## src/rtl/store_queue_pkg.sv

```systemverilog
// store_queue_pkg: shared sizes and entry record for the store queue (STORE_QUEUE_BYTE_MASK_EN adds the load byte mask)
package store_queue_pkg;
  localparam int SQ_NUM = 8;
  localparam int SQ_WIDTH = $clog2(SQ_NUM);
  localparam int ADDR_W = 32;
  localparam int DATA_W = 32;
`ifdef STORE_QUEUE_BYTE_MASK_EN
  localparam logic [3:0] LD_MASK = 4'hF;
`endif
  typedef struct packed {
    logic valid;
    logic addr_ok;
    logic committed;
    logic [ADDR_W-1:0] addr;
    logic [DATA_W-1:0] data;
    logic [3:0] mask;
  } sq_entry_t;
endpackage

```

## src/rtl/store_queue_if.sv

```systemverilog
// store_queue_if: dispatch, AGU, ROB, load-lookup and D-cache drain signals of the store queue
interface store_queue_if;
  import store_queue_pkg::*;
  logic alloc_valid;
  logic alloc_ready;
  logic [SQ_WIDTH-1:0] alloc_idx;
  logic fill_valid;
  logic [SQ_WIDTH-1:0] fill_idx;
  logic [ADDR_W-1:0] fill_addr;
  logic [DATA_W-1:0] fill_data;
  logic [3:0] fill_mask;
  logic commit_valid;
  logic flush;
  logic ld_valid;
  logic [ADDR_W-1:0] ld_addr;
  logic [SQ_WIDTH-1:0] ld_age_idx;
  logic fwd_hit;
  logic [DATA_W-1:0] fwd_data;
  logic fwd_stall;
  logic mem_valid;
  logic mem_ready;
  logic [ADDR_W-1:0] mem_addr;
  logic [DATA_W-1:0] mem_data;
  logic [3:0] mem_mask;
  logic empty;
  logic full;
  modport master (
    output alloc_valid, fill_valid, fill_idx, fill_addr, fill_data, fill_mask,
           commit_valid, flush, ld_valid, ld_addr, ld_age_idx, mem_ready,
    input  alloc_ready, alloc_idx, fwd_hit, fwd_data, fwd_stall,
           mem_valid, mem_addr, mem_data, mem_mask, empty, full
  );
  modport slave (
    input  alloc_valid, fill_valid, fill_idx, fill_addr, fill_data, fill_mask,
           commit_valid, flush, ld_valid, ld_addr, ld_age_idx, mem_ready,
    output alloc_ready, alloc_idx, fwd_hit, fwd_data, fwd_stall,
           mem_valid, mem_addr, mem_data, mem_mask, empty, full
  );
endinterface

```

## src/rtl/store_queue_load_forward_unit.sv

```systemverilog
// load_forward_unit: picks the youngest matching entry just below the load's push_head snapshot
module load_forward_unit
  import store_queue_pkg::*;
(
  input  logic [SQ_NUM-1:0]   match,
  input  logic [SQ_WIDTH-1:0] push_head,
  output logic                hit,
  output logic [SQ_WIDTH-1:0] idx
);
  always_comb begin
    hit = 1'b0;
    idx = '0;
    for (int k = SQ_NUM - 1; k > 0; k--) begin
      if (match[push_head - SQ_WIDTH'(k)]) begin
        hit = 1'b1;
        idx = push_head - SQ_WIDTH'(k);
      end
    end
  end
endmodule

```

## src/rtl/store_queue.sv

```systemverilog
// store_queue: in-flight store buffer with commit/drain/flush and load forwarding (STORE_QUEUE_BYTE_MASK_EN enables byte-mask forwarding)
module store_queue
  import store_queue_pkg::*;
(
  input logic clk,
  input logic reset,
  store_queue_if.slave sq
);
  sq_entry_t q [SQ_NUM];
  logic [SQ_WIDTH:0] push_head, pop_tail, cmt_ptr, cmt_nxt;
  logic [SQ_WIDTH-1:0] ph, pt, ct, pick_idx;
  logic [SQ_NUM-1:0] word, match, stall_v;
  logic alloc_fire, fill_ok, commit_fire, drain, pick_hit, unused_ok;
  assign ph = push_head[SQ_WIDTH-1:0];
  assign pt = pop_tail[SQ_WIDTH-1:0];
  assign ct = cmt_ptr[SQ_WIDTH-1:0];
  assign sq.full = ph == pt && push_head[SQ_WIDTH] != pop_tail[SQ_WIDTH];
  assign sq.empty = push_head == pop_tail;
  assign sq.alloc_ready = !sq.full;
  assign sq.alloc_idx = ph;
  assign alloc_fire = sq.alloc_valid && sq.alloc_ready && !sq.flush;
  // a committed entry with a known address may be draining, so it is frozen
  assign fill_ok = sq.fill_valid && q[sq.fill_idx].valid &&
                   !(q[sq.fill_idx].committed && q[sq.fill_idx].addr_ok);
  assign commit_fire = sq.commit_valid && q[ct].valid && !q[ct].committed;
  assign cmt_nxt = cmt_ptr + (SQ_WIDTH+1)'(commit_fire);
  assign sq.mem_valid = q[pt].valid && q[pt].committed && q[pt].addr_ok;
  assign drain = sq.mem_valid && sq.mem_ready;
  assign sq.mem_addr = q[pt].addr;
  assign sq.mem_data = q[pt].data;
  assign sq.mem_mask = q[pt].mask;
  assign unused_ok = ^sq.ld_addr[1:0];
  for (genvar g = 0; g < SQ_NUM; g++) begin : g_word
    assign word[g] = q[g].addr[ADDR_W-1:2] == sq.ld_addr[ADDR_W-1:2];
  end
  // older means inside the circular range [pop_tail, ld_age_idx)
  always_comb begin
    match = '0;
    stall_v = '0;
    for (int i = 0; i < SQ_NUM; i++) begin
      if (sq.ld_valid && q[i].valid && (SQ_WIDTH'(i) - pt) < (sq.ld_age_idx - pt)) begin
`ifdef STORE_QUEUE_BYTE_MASK_EN
        match[i] = q[i].addr_ok && word[i] && (q[i].mask & LD_MASK) == LD_MASK;
        stall_v[i] = !q[i].addr_ok || (word[i] && |(q[i].mask & LD_MASK) &&
                     (q[i].mask & LD_MASK) != LD_MASK);
`else
        match[i] = q[i].addr_ok && word[i];
        stall_v[i] = !q[i].addr_ok;
`endif
      end
    end
  end
  load_forward_unit u_lfu (
    .match(match),
    .push_head(sq.ld_age_idx),
    .hit(pick_hit),
    .idx(pick_idx)
  );
  assign sq.fwd_stall = |stall_v;
  assign sq.fwd_hit = pick_hit && !sq.fwd_stall;
  assign sq.fwd_data = q[pick_idx].data;
  always_ff @(posedge clk) begin
    if (reset) begin
      push_head <= '0;
      pop_tail <= '0;
      cmt_ptr <= '0;
      for (int i = 0; i < SQ_NUM; i++) q[i] <= '0;
    end else begin
      if (alloc_fire) begin
        q[ph].valid <= 1'b1;
        q[ph].addr_ok <= 1'b0;
        q[ph].committed <= 1'b0;
      end
      push_head <= push_head + (SQ_WIDTH+1)'(alloc_fire);
      if (fill_ok) begin
        q[sq.fill_idx].addr <= sq.fill_addr;
        q[sq.fill_idx].data <= sq.fill_data;
        q[sq.fill_idx].mask <= sq.fill_mask;
        q[sq.fill_idx].addr_ok <= 1'b1;
      end
      if (commit_fire) q[ct].committed <= 1'b1;
      cmt_ptr <= cmt_nxt;
      if (drain) q[pt].valid <= 1'b0;
      pop_tail <= pop_tail + (SQ_WIDTH+1)'(drain);
      // a store retiring in the flush cycle is older than the flush and survives
      if (sq.flush) begin
        for (int i = 0; i < SQ_NUM; i++)
          if (!q[i].committed && !(commit_fire && SQ_WIDTH'(i) == ct)) q[i] <= '0;
        push_head <= cmt_nxt;
      end
    end
  end
endmodule

```

## src/flat_wrapper.sv

```systemverilog
// flat-port wrapper written by rule: the top's interface ports become plain ports
module store_queue_flat import store_queue_pkg::*;
  (clk, reset, sq_alloc_valid, sq_fill_valid, sq_fill_idx, sq_fill_addr, sq_fill_data, sq_fill_mask, sq_commit_valid, sq_flush, sq_ld_valid, sq_ld_addr, sq_ld_age_idx, sq_mem_ready, sq_alloc_ready, sq_alloc_idx, sq_fwd_hit, sq_fwd_data, sq_fwd_stall, sq_mem_valid, sq_mem_addr, sq_mem_data, sq_mem_mask, sq_empty, sq_full);
  store_queue_if sq_i ();
  input logic clk;
  input logic reset;
  input wire logic [$bits(sq_i.alloc_valid)-1:0] sq_alloc_valid;
  input wire logic [$bits(sq_i.fill_valid)-1:0] sq_fill_valid;
  input wire logic [$bits(sq_i.fill_idx)-1:0] sq_fill_idx;
  input wire logic [$bits(sq_i.fill_addr)-1:0] sq_fill_addr;
  input wire logic [$bits(sq_i.fill_data)-1:0] sq_fill_data;
  input wire logic [$bits(sq_i.fill_mask)-1:0] sq_fill_mask;
  input wire logic [$bits(sq_i.commit_valid)-1:0] sq_commit_valid;
  input wire logic [$bits(sq_i.flush)-1:0] sq_flush;
  input wire logic [$bits(sq_i.ld_valid)-1:0] sq_ld_valid;
  input wire logic [$bits(sq_i.ld_addr)-1:0] sq_ld_addr;
  input wire logic [$bits(sq_i.ld_age_idx)-1:0] sq_ld_age_idx;
  input wire logic [$bits(sq_i.mem_ready)-1:0] sq_mem_ready;
  output wire logic [$bits(sq_i.alloc_ready)-1:0] sq_alloc_ready;
  output wire logic [$bits(sq_i.alloc_idx)-1:0] sq_alloc_idx;
  output wire logic [$bits(sq_i.fwd_hit)-1:0] sq_fwd_hit;
  output wire logic [$bits(sq_i.fwd_data)-1:0] sq_fwd_data;
  output wire logic [$bits(sq_i.fwd_stall)-1:0] sq_fwd_stall;
  output wire logic [$bits(sq_i.mem_valid)-1:0] sq_mem_valid;
  output wire logic [$bits(sq_i.mem_addr)-1:0] sq_mem_addr;
  output wire logic [$bits(sq_i.mem_data)-1:0] sq_mem_data;
  output wire logic [$bits(sq_i.mem_mask)-1:0] sq_mem_mask;
  output wire logic [$bits(sq_i.empty)-1:0] sq_empty;
  output wire logic [$bits(sq_i.full)-1:0] sq_full;
  assign sq_i.alloc_valid = sq_alloc_valid;
  assign sq_i.fill_valid = sq_fill_valid;
  assign sq_i.fill_idx = sq_fill_idx;
  assign sq_i.fill_addr = sq_fill_addr;
  assign sq_i.fill_data = sq_fill_data;
  assign sq_i.fill_mask = sq_fill_mask;
  assign sq_i.commit_valid = sq_commit_valid;
  assign sq_i.flush = sq_flush;
  assign sq_i.ld_valid = sq_ld_valid;
  assign sq_i.ld_addr = sq_ld_addr;
  assign sq_i.ld_age_idx = sq_ld_age_idx;
  assign sq_i.mem_ready = sq_mem_ready;
  assign sq_alloc_ready = sq_i.alloc_ready;
  assign sq_alloc_idx = sq_i.alloc_idx;
  assign sq_fwd_hit = sq_i.fwd_hit;
  assign sq_fwd_data = sq_i.fwd_data;
  assign sq_fwd_stall = sq_i.fwd_stall;
  assign sq_mem_valid = sq_i.mem_valid;
  assign sq_mem_addr = sq_i.mem_addr;
  assign sq_mem_data = sq_i.mem_data;
  assign sq_mem_mask = sq_i.mem_mask;
  assign sq_empty = sq_i.empty;
  assign sq_full = sq_i.full;
  store_queue u_core (.clk(clk), .reset(reset), .sq(sq_i));
endmodule
```

## config.mk

```make
export PLATFORM = asap7
export DESIGN_NAME = store_queue_flat
export DESIGN_NICKNAME = d
export VERILOG_FILES = /design/src/rtl/store_queue_pkg.sv /design/src/rtl/store_queue_if.sv /design/src/rtl/store_queue_load_forward_unit.sv /design/src/rtl/store_queue.sv /design/src/flat_wrapper.sv
export SDC_FILE = /design/constraint.sdc
export NUM_CORES = 1
export LEC_CHECK = 0
export ABC_AREA = 1
export BUFFER_PORTS_ARGS = -buffer_cell BUFx2_ASAP7_75t_R
export CORE_MARGIN = 0.75
export CORE_UTILIZATION = 36
export CORNER = BC
export CTS_CLUSTER_SIZE = 20
export DETAILED_ROUTE_END_ITERATION = 10
export GPL_TIMING_DRIVEN = 0
export SETUP_SLACK_MARGIN = 15.0
export SLEW_MARGIN = 20
export SYNTH_ARGS = -nofsm -noshare
export SYNTH_HDL_FRONTEND = slang
export SYNTH_HIERARCHICAL = 1
export SYNTH_MINIMUM_KEEP_SIZE = 0
export SYNTH_SLANG_ARGS = --single-unit
```

## constraint.sdc

```tcl
# times in ps, capacitances in fF
create_clock -name clk -period 680 [get_ports clk]
set_input_delay 136 -clock clk [delete_from_list [all_inputs] [get_ports clk]]
set_output_delay 136 -clock clk [all_outputs]
set_load 5 [all_outputs]
```

Yosys cells after proc, flatten, opt, wreduce, memory -nomap -nowiden
Memory sizes are Yosys's and may differ from the RTL's. A register that Yosys moved wholly into a read port is not among the register bits.
Cells that the tools add are included.

word-level totals
  RAM bits = 568
  memories kept = 1
  bits in read-only memories = 0
  flip-flop bits (word level) = 12
  input port bits = 114
  latch bits = 0
  output and inout port bits = 109

cells by class
  reduce and logical (&&, ||, !) cells = 84
  $mul = 0
  bitwise operators = 262
  shift-type cells = 0
  order comparisons = 15
  $add $sub $neg = 19
  divide/modulo/power cells = 0
  multiplexer cells = 118
  equality and inequality tests = 58

memories
  name      words  width  read ports  clocked after memory_dff  write ports  line              source
  u_core.q  8      71     12          2                         11           store_queue.sv:9  sq_entry_t q [SQ_NUM];

operators with widths
  kind                                                                          count
  71-bit two-way mux                                                            9
  30-bit equality test                                                          8
  32-bit two-way mux                                                            6
  1-bit bitwise AND                                                             155
  3-bit equality test, second input constant                                    40
  1-bit inverter                                                                80
  1-bit two-way mux                                                             79
  71-bit OR reduction                                                           1
  1-bit logical AND                                                             52
  3-bit two-way mux                                                             12
  1-bit zero test                                                               29
  3-bit by 4-bit less-than comparator with 1-bit output, second input constant  7
  3-bit less-than comparator                                                    8
  1-bit OR                                                                      22
  1-bit binary-select mux with 3-bit select                                     7
  4-bit two-way mux                                                             4
  4-bit by 1-bit adder with 4-bit output                                        3
  3-bit equality test, first input constant                                     4
  3-bit subtractor, first input constant                                        4
  3-bit subtractor, second input constant                                       4
  8-bit OR reduction                                                            1
  2-bit by 3-bit equality test with 1-bit output, first input constant          2
  1-bit by 3-bit subtractor with 3-bit output, first input constant             2
  2-bit by 3-bit subtractor with 3-bit output, first input constant             2
  10 further kinds                                                              15

Longest topological paths before layout
Gate-level depths: netlist of run 1.

  depth in word-level cells = 22
  gate-level depth with buffers = 29
  gate-level depth less buffers = 26

Cells and area by module
Netlist of run 1, hierarchy kept.

by module, submodules not included
  module             sequential area each (µm²)  cells an instance  area each (µm²)  times used
  store_queue        169.128                     4,163              547.727          1
  load_forward_unit  0.000                       126                11.956           1

Worst setup path before layout of run 1
OpenSTA, ideal clock, no wires.

  kind = input to output
  start = input sq_ld_age_idx[0]
  end = output sq_fwd_data[10]
  stages on the path = 26
  data required time = 544.0 ps
  setup slack = -30.9 ps
  path buffers = 2
  data arrival time = 574.9 ps
  cell sequence = NOR2x1 > INVx1 > FAx1 > XOR2x2 > NOR2x1 > NOR2x1 > INVx1 > NAND2x1 > AND4x1 > AND5x1 > AND2x2 > NOR2x1 > NOR2x1 > NOR2x1 > OAI21x1 > NAND2x1 > NAND2x1 > AOI21x1 > OAI21x1 > INVx1 > BUFx2 > BUFx2 > AO21x1 > AO21x1 > AO21x1 > NAND2x1

between the ends
  word-level cells in the longest chain between the ends = 14
  elaborated cells between the ends (all ways) = 54
  classes of those cells = 8 x add/sub; 8 x order compare; 29 x mux; 8 x reduce/logical; 1 x memory

ends and longest elaborated chain
  element                                    line                                 source
  start, declared                            flat_wrapper.sv:17                   input wire logic [$bits(sq_i.ld_age_idx)-1:0] sq_ld_age_idx;
  3-bit subtractor (*)                       store_queue.sv:41                    if (sq.ld_valid && q[i].valid && (SQ_WIDTH'(i) - pt) < (sq.ld_age_idx - pt)) begin
  3-bit less-than comparator (*)             store_queue.sv:41
  1-bit logical AND (*)                      store_queue.sv:41
  1-bit two-way mux (*)                      store_queue.sv:41
  named net u_core.match[4]                  store_queue.sv:12                    logic [SQ_NUM-1:0] word, match, stall_v;
  1-bit binary-select mux with 3-bit select  store_queue_load_forward_unit.sv:14  if (match[push_head - SQ_WIDTH'(k)]) begin
  1-bit two-way mux (implied by the code)    store_queue_load_forward_unit.sv:14
  3-bit two-way mux (6 in series)            store_queue_load_forward_unit.sv:14
  3-bit two-way mux (*)                      store_queue_load_forward_unit.sv:14
  named net u_core.pick_idx[0]               store_queue.sv:11                    logic [SQ_WIDTH-1:0] ph, pt, ct, pick_idx;
  memory read 8 x 71 bit (*)                 --
  end, declared                              flat_wrapper.sv:22                   output wire logic [$bits(sq_i.fwd_data)-1:0] sq_fwd_data;

Mark *: on every way through the listed nets, which the timed path passes. The rest lies on a longest branch. The select of a mux whose other input is x is not followed.

Worst setup path in the final report of run 1
  start = input sq_ld_age_idx[1]
  end = output sq_fwd_data[10]

Same word-level chain as after synthesis.

==> results_dict.tcl, run 1 <==
set metrics [dict create \
    root_buffer "BUFx8" \
    core_mm2 0.00154 \
    critPathSlowestCell "XOR2x2" \
    rsz0062_at_grt "yes" \
    synth_flop_cell "DFFHQNx1" \
    finalNetCount 4594 \
    yosysWarnings 34 \
    dieArea_mm2 0.00168 \
    yosys.area_share.simple_pct 21.7 \
    max_cap_viol_count 0 \
    place.gp.congestion 0.755 \
    tns_ps -1623 \
    powerDensity_mw_per_mm2 4390 \
    grt_start_max_net_pins 21 \
    grt_pass1_vias 37109 \
    routedWlPerCell_um 4.14 \
    synth_comb_area_leader "compound AO/OA/AOI/OAI gates" \
    crit_top_cell "BUFx6f" \
    viasPerCell 9.14 \
    fin_cells 4852 \
    final_util_pct 39.2 \
    crit_type "in2out" \
    max_freq_ghz 1.36 \
    dpl.hpwl_mm 15.5 \
    pin_count 223 \
    portBuffers 123 \
    dp.cells 4775 \
    worstPathArrival_ps 599 \
    grt.total_usage_pct 13.9 \
    floorplan.initialDensity_pct 36.3 \
    antenna_cells 0 \
    setup_viol 32 \
    grt_overflow_total 0 \
    syn_nets 4405 \
    cp_max_fo 7 \
    yosysUniqueCellTypes 43 \
    endpoint_kind "output pin" \
    die_h_um 40.9 \
    synthTopCellsByArea "DFFHQNx1 (30%), NAND3x1 (16%), OAI21x1 (12%), AO22x1 (7.7%), AO21x1 (6.5%)" \
    area_growth_pct 7.99 \
    leakage_nw 396 \
    status "finished with violations" \
    synth_seq_area_share_pct 30.2 \
    nFillCells 7579 \
    hold_viol 0 \
    finalMaxSlewViolations 0 \
    async_flop_share_pct 0 \
    clock-sinks 580 \
    synth_top_area_cell "DFFHQNx1" \
    syn_area_um2 560 \
    synth-compound-area-share_pct 33.1 \
    ys_ff_latch 580 \
    cts_tree "built" \
    slowest_delay_ps 34 \
    htree_levels 2 \
    power_mw 2.65 \
    die_w_um 40.9 \
    yosys.area_share.xor_xnor_pct 2.46 \
    ant_nets 0 \
    numCtsBuffers 36 \
    hold_buffers 0 \
    tightest_slew_ps 129 \
    grt_pass1_wl_mm 26.8 \
    synth.avg_cell_area_um2 0.130 \
    clockBufferDepth 3 \
    post-place-ws_ps -107 \
    synth.top_cell.area_share_pct 30.2 \
    hold_class "reg2reg" \
    first_pass_iters 6 \
    drcViolationCount 0 \
    clk_latency_ps 77 \
    period_minus_slack_ps 735 \
    fin_crit_sh_pct 108 \
    setup_ws_ps -54.7 \
    synth_adder_area_share_pct 0.0964 \
    vias 44334 \
    critPathLaunchType "input pin" \
    syn_inst 4289 \
    drtIter0Drc 847 \
    rows 145 \
    finClkSkew_ps 8.19 \
    layout-drive-gt1-share_pct 20.9 \
    path_clk_slew_ps 13 \
    wl_mm 20.1 \
    slew_headroom_pct 59.6 \
    vdd_drop_max_mv 1.97 \
    failed_checks "negative setup slack" \
    required_ps 544 \
]
[power by group]
group	switching, mW	internal (mW)	total [mW]
logic	0.250	0.121	0.371
registers	0.00253	1.29	1.29
clock network	0.487	0.504	0.991
[path summary, 6_finish.rpt]
| path | end | slack [ps] | start | cells past startpoint |
|---|---|---|---|---|
| worst max-delay path | sq_fwd_data[10] | -55 | sq_ld_age_idx[1] | 29 |
| worst min-delay path | u_core/q[7][2]$_DFFE_PP_ | 35 | u_core/q[7][2]$_DFFE_PP_ | 1 |
| worst max register to register | u_core/q[4][48]$_DFFE_PP_ | 286 | u_core/cmt_ptr[0]$_SDFF_PP0_ | 18 |
| worst min register to register | u_core/q[7][2]$_DFFE_PP_ | 35 | u_core/q[7][2]$_DFFE_PP_ | 1 |
[what timing repair did]
item                                    CTS  global route
resized for setup                       177            52
endpoints found under the setup margin   33            32
pin swaps                                59            40
setup buffers                            12             9
gates cloned                              3             4
[state kept, by name (all words and copies together), names as in the netlist]
register	count
u_core/q	568
u_core/cmt_ptr	4
u_core/pop_tail	4
u_core/push_head	4
[layout make-up]
| type | count | area [µm²] | area share [%] |
|---|---|---|---|
| clock inverters | 3 | 0.583 | 0.0965 |
| multi-input cells | 2628 | 324 | 53.7 |
| inverters | 660 | 29.2 | 4.82 |
| clock buffers | 46 | 12.2 | 2.02 |
| repair buffers | 151 | 14.6 | 2.41 |
| well taps | 363 | 10.6 | 1.75 |
| flip-flops and latches | 580 | 169 | 28.0 |
| plain buffers | 421 | 43.7 | 7.24 |
[layout by cell type (no fill, tap or decap), drive strengths merged, types with 2 or more instances in the layout]
master	synthesis	final
INV	660	662
BUF	421	618
OAI21	598	598
DFFHQN	580	580
NAND3	546	546
AO21	417	417
AO22	330	330
NAND2	126	126
OA21	104	104
NOR2	93	93
AO221	82	82
AOI21	49	49
OR4	45	45
XNOR2	44	44
XOR2	42	42
AOI22	41	41
AND3	32	32
AND2	29	29
OR5	12	12
AND4	11	11
NOR3	7	7
AND5	5	5
OA211	3	3
OAI22	2	2
AO32	2	2
FA	2	2
[through the flow]
step	area, µm²	hold WS, ps
2_1_floorplan	563	33.5
3_3_place_gp	582	34.3
3_5_place_dp	582	34.5
4_1_cts	601	34.9
5_1_grt	604	35.4
6_report	604	34.7
[routing by layer]
metal	wire length [µm]	vias up	track usage (%)
M1	-	15095	-
M2	7350	25097	31.8
M3	9280	3538	27.2
M4	2600	588	5.17
M5	837	14	3.55
M6	18	2	0.0597
M7	7	-	0.0430
[critical path, delay by kind of cell]
family	cells	cell delay [ps]
buffers and inverters	9	132
adders and majority gates	1	25
xor gates and xnor gates	1	34
and+or+nand+nor	11	146
AOI/OAI and AO/OA	7	109
[synthesized netlist by cell type, drive strengths merged (2+ instances only)]
cell	instances
AND5	5
BUF	421
NOR3	7
AOI21	49
AO32	2
AND3	32
OAI21	598
XNOR2	44
DFFHQN	580
OR5	12
XOR2	42
FA	2
NAND2	126
AND4	11
OAI22	2
AND2	29
NAND3	546
AO21	417
AOI22	41
OR4	45
INV	660
AO22	330
OA21	104
OA211	3
AO221	82
NOR2	93
[kinds of logic (layout without fill, tap and decap cells)]
kind of cell / Yosys count / count (layout)
compound gates: 1631 / 1631
buf+inv: 1081 / 1281
simple gates: 908 / 908
flops: 580 / 580
xor+xnor: 86 / 86
fa+ha+maj: 3 / 3
Power figures use the tool's default switching activity.
==> run 2: changes to the inputs <==
==> constraint.sdc (replaced) <==
# times in ps, capacitances in fF
create_clock -name clk -period 680 [get_ports clk]
set_input_delay 136 -clock clk [delete_from_list [all_inputs] [get_ports clk]]
set_output_delay 136 -clock clk [all_outputs]
set_load 0.5 [all_outputs]
==> run 2 against run 1 <==
  * The flow still finishes with violations (negative setup slack)
  * Sequential share of layout area increased by 0.21 points
  * Critical path depth fell by 1
  * Sequential power about the same
  * Critical path type unchanged
==> results_dict.tcl, run 2 (synthesis results as in run 1) <==
set metrics [dict create \
    top_layer "M7" \
    min_from "u_core/q[2][37]$_DFFE_PP_" \
    rows 145 \
    power_mw 2.62 \
    route.m4.wl_mm 2.66 \
    final_common_cell "INVx1" \
    grt_pass1_vias 37025 \
    core_mm2 0.00154 \
    grt_overflow_total 0 \
    portBuffers 123 \
    critPathSlowestCell "XOR2x2" \
    setup_ws_ps -69.9 \
    place_area_um2 580 \
    wl_m3_mm 9.08 \
    drtIter0Drc 833 \
    largest_reg_flops 568 \
    wl_mm 19.9 \
    routedWlPerCell_um 4.09 \
    first_pass_iters 8 \
    cp_max_fo 8 \
    numCtsBuffers 35 \
    layout-drive-gt1-share_pct 19.6 \
    required_ps 544 \
    reg2reg_from "u_core/cmt_ptr[0]$_SDFF_PP0_" \
    fin_crit_sh_pct 110 \
    critPathLaunchType "input pin" \
    htree_levels 2 \
    clockBufferDepth 3 \
    status "finished with violations" \
    grt_start_max_net_pins 21 \
    finClkSkew_ps 9.05 \
    slowest_delay_ps 36 \
    final_util_pct 38.9 \
    max_freq_ghz 1.33 \
    path_clk_slew_ps 12 \
    failed_checks "negative setup slack" \
    cts_tree "built" \
    hold_class "reg2reg" \
    pin_count 223 \
    area_growth_pct 7.19 \
    finalNetCount 4600 \
    drcViolationCount 0 \
    hold_viol 0 \
    viasPerCell 9.05 \
    hold_buffers 0 \
    final_cell_mix "INVx1 (646), OAI21x1 (598), DFFHQNx1 (579)" \
    tns_ps -2057 \
    clk_latency_ps 78 \
    slew_headroom_pct 67.0 \
    floorplan.initialDensity_pct 36.3 \
    top_register "u_core/q" \
    rsz0062_at_grt "yes" \
    grt.total_usage_pct 13.8 \
    finalMaxSlewViolations 0 \
    place.gp.congestion 0.750 \
    max_cap_viol_count 0 \
    grt_pass1_wl_mm 26.7 \
    dieArea_mm2 0.00168 \
    endpoint_kind "output pin" \
    crit_top_cell "AO21x1" \
    tightest_slew_ps 105 \
    powerDensity_mw_per_mm2 4360 \
    period_minus_slack_ps 750 \
    fin_area_um2 600 \
    crit_type "in2out" \
    regToRegSetupSlack_ps 291 \
    crit_path_start "sq_ld_age_idx[0]" \
    die_h_um 40.9 \
    clock-sinks 580 \
    setup_viol 32 \
    root_buffer "BUFx8" \
    vdd_drop_max_mv 2.08 \
    leakage_nw 390 \
    ant_nets 0 \
    antenna_cells 0 \
    die_w_um 40.9 \
    wl_m2_mm 7.28 \
    vias 43973 \
    worstPathArrival_ps 614 \
    dpl.hpwl_mm 15.3 \
]
## run 2: changes by cell type in the layout (fill, tap and decap cells not counted), moves of 4 or more
cell,delta
NAND2x1,+33
NAND2x2,-33
BUFx3,+32
BUFx6f,-29
AO21x1,+24
AO21x2,-24
BUFx2,+4
## run 2: layout make-up
type,instances,area [µm²]
Sequential cell,580,169
Fill cell,7620,943
Timing Repair inverter,2,0.146
Buffer,421,43.3
Multi-Input combinational cell,2628,322
Inverter,660,29.2
Tap cell,363,10.6
Clock inverter,3,0.627
Clock buffer,44,11.7
Timing Repair Buffer,156,13.4
## run 2: report_power, final
group | switching, mW | total [mW] | internal (mW)
Combinational | 0.239 | 0.355 | 0.117
Clock | 0.484 | 0.970 | 0.486
Sequential | 0.00252 | 1.29 | 1.29
Total | 0.725 | 2.62 | 1.89
## run 2: what timing repair did
action / in CTS / in global routing
setup endpoints to repair: 33 / 32
gates resized for setup: 118 / 9
pin swaps: 47 / 12
setup buffers: 19 / 4
cloned: 12 / 0
## run 2: metrics by stage
step | cells | hold WS, ps | setup WS [ps]
6_report | 4857 | 34.9 | -69.9
4_1_cts | 4853 | 34.8 | -61.8
3_5_place_dp | 4775 | 34.5 | -123
2_1_floorplan | 4289 | 33.5 | 15.6
3_3_place_gp | 4775 | 34.2 | -121
5_1_grt | 4857 | 35.6 | -80.5
## run 2: worst max-delay path: cells and delay by family
kind,cells,cell delay (ps)
and+or+nand+nor,11,182
xor gates and xnor gates,1,36
AOI/OAI and AO/OA,7,97
buffers and inverters,8,114
adders and majority gates,1,22
## run 2: path summary, 6_finish.rpt
| kind | end | depth (start not counted) |
|---|---|---|
| setup / recovery | sq_fwd_data[24] | 28 |
| hold / removal | u_core/q[2][37]$_DFFE_PP_ | 1 |
| setup reg to reg | u_core/q[5][57]$_DFFE_PP_ | 16 |
| hold reg to reg | u_core/q[2][37]$_DFFE_PP_ | 1 |
## run 2: layer usage
| layer | global-route usage [%] | up-vias |
|---|---|---|
| M5 | 3.46 | 32 |
| M6 | 0.101 | 4 |
| M4 | 5.62 | 539 |
| M2 | 31.6 | 24746 |
| M3 | 26.7 | 3545 |
| M7 | 0 | - |
| M1 | - | 15107 |
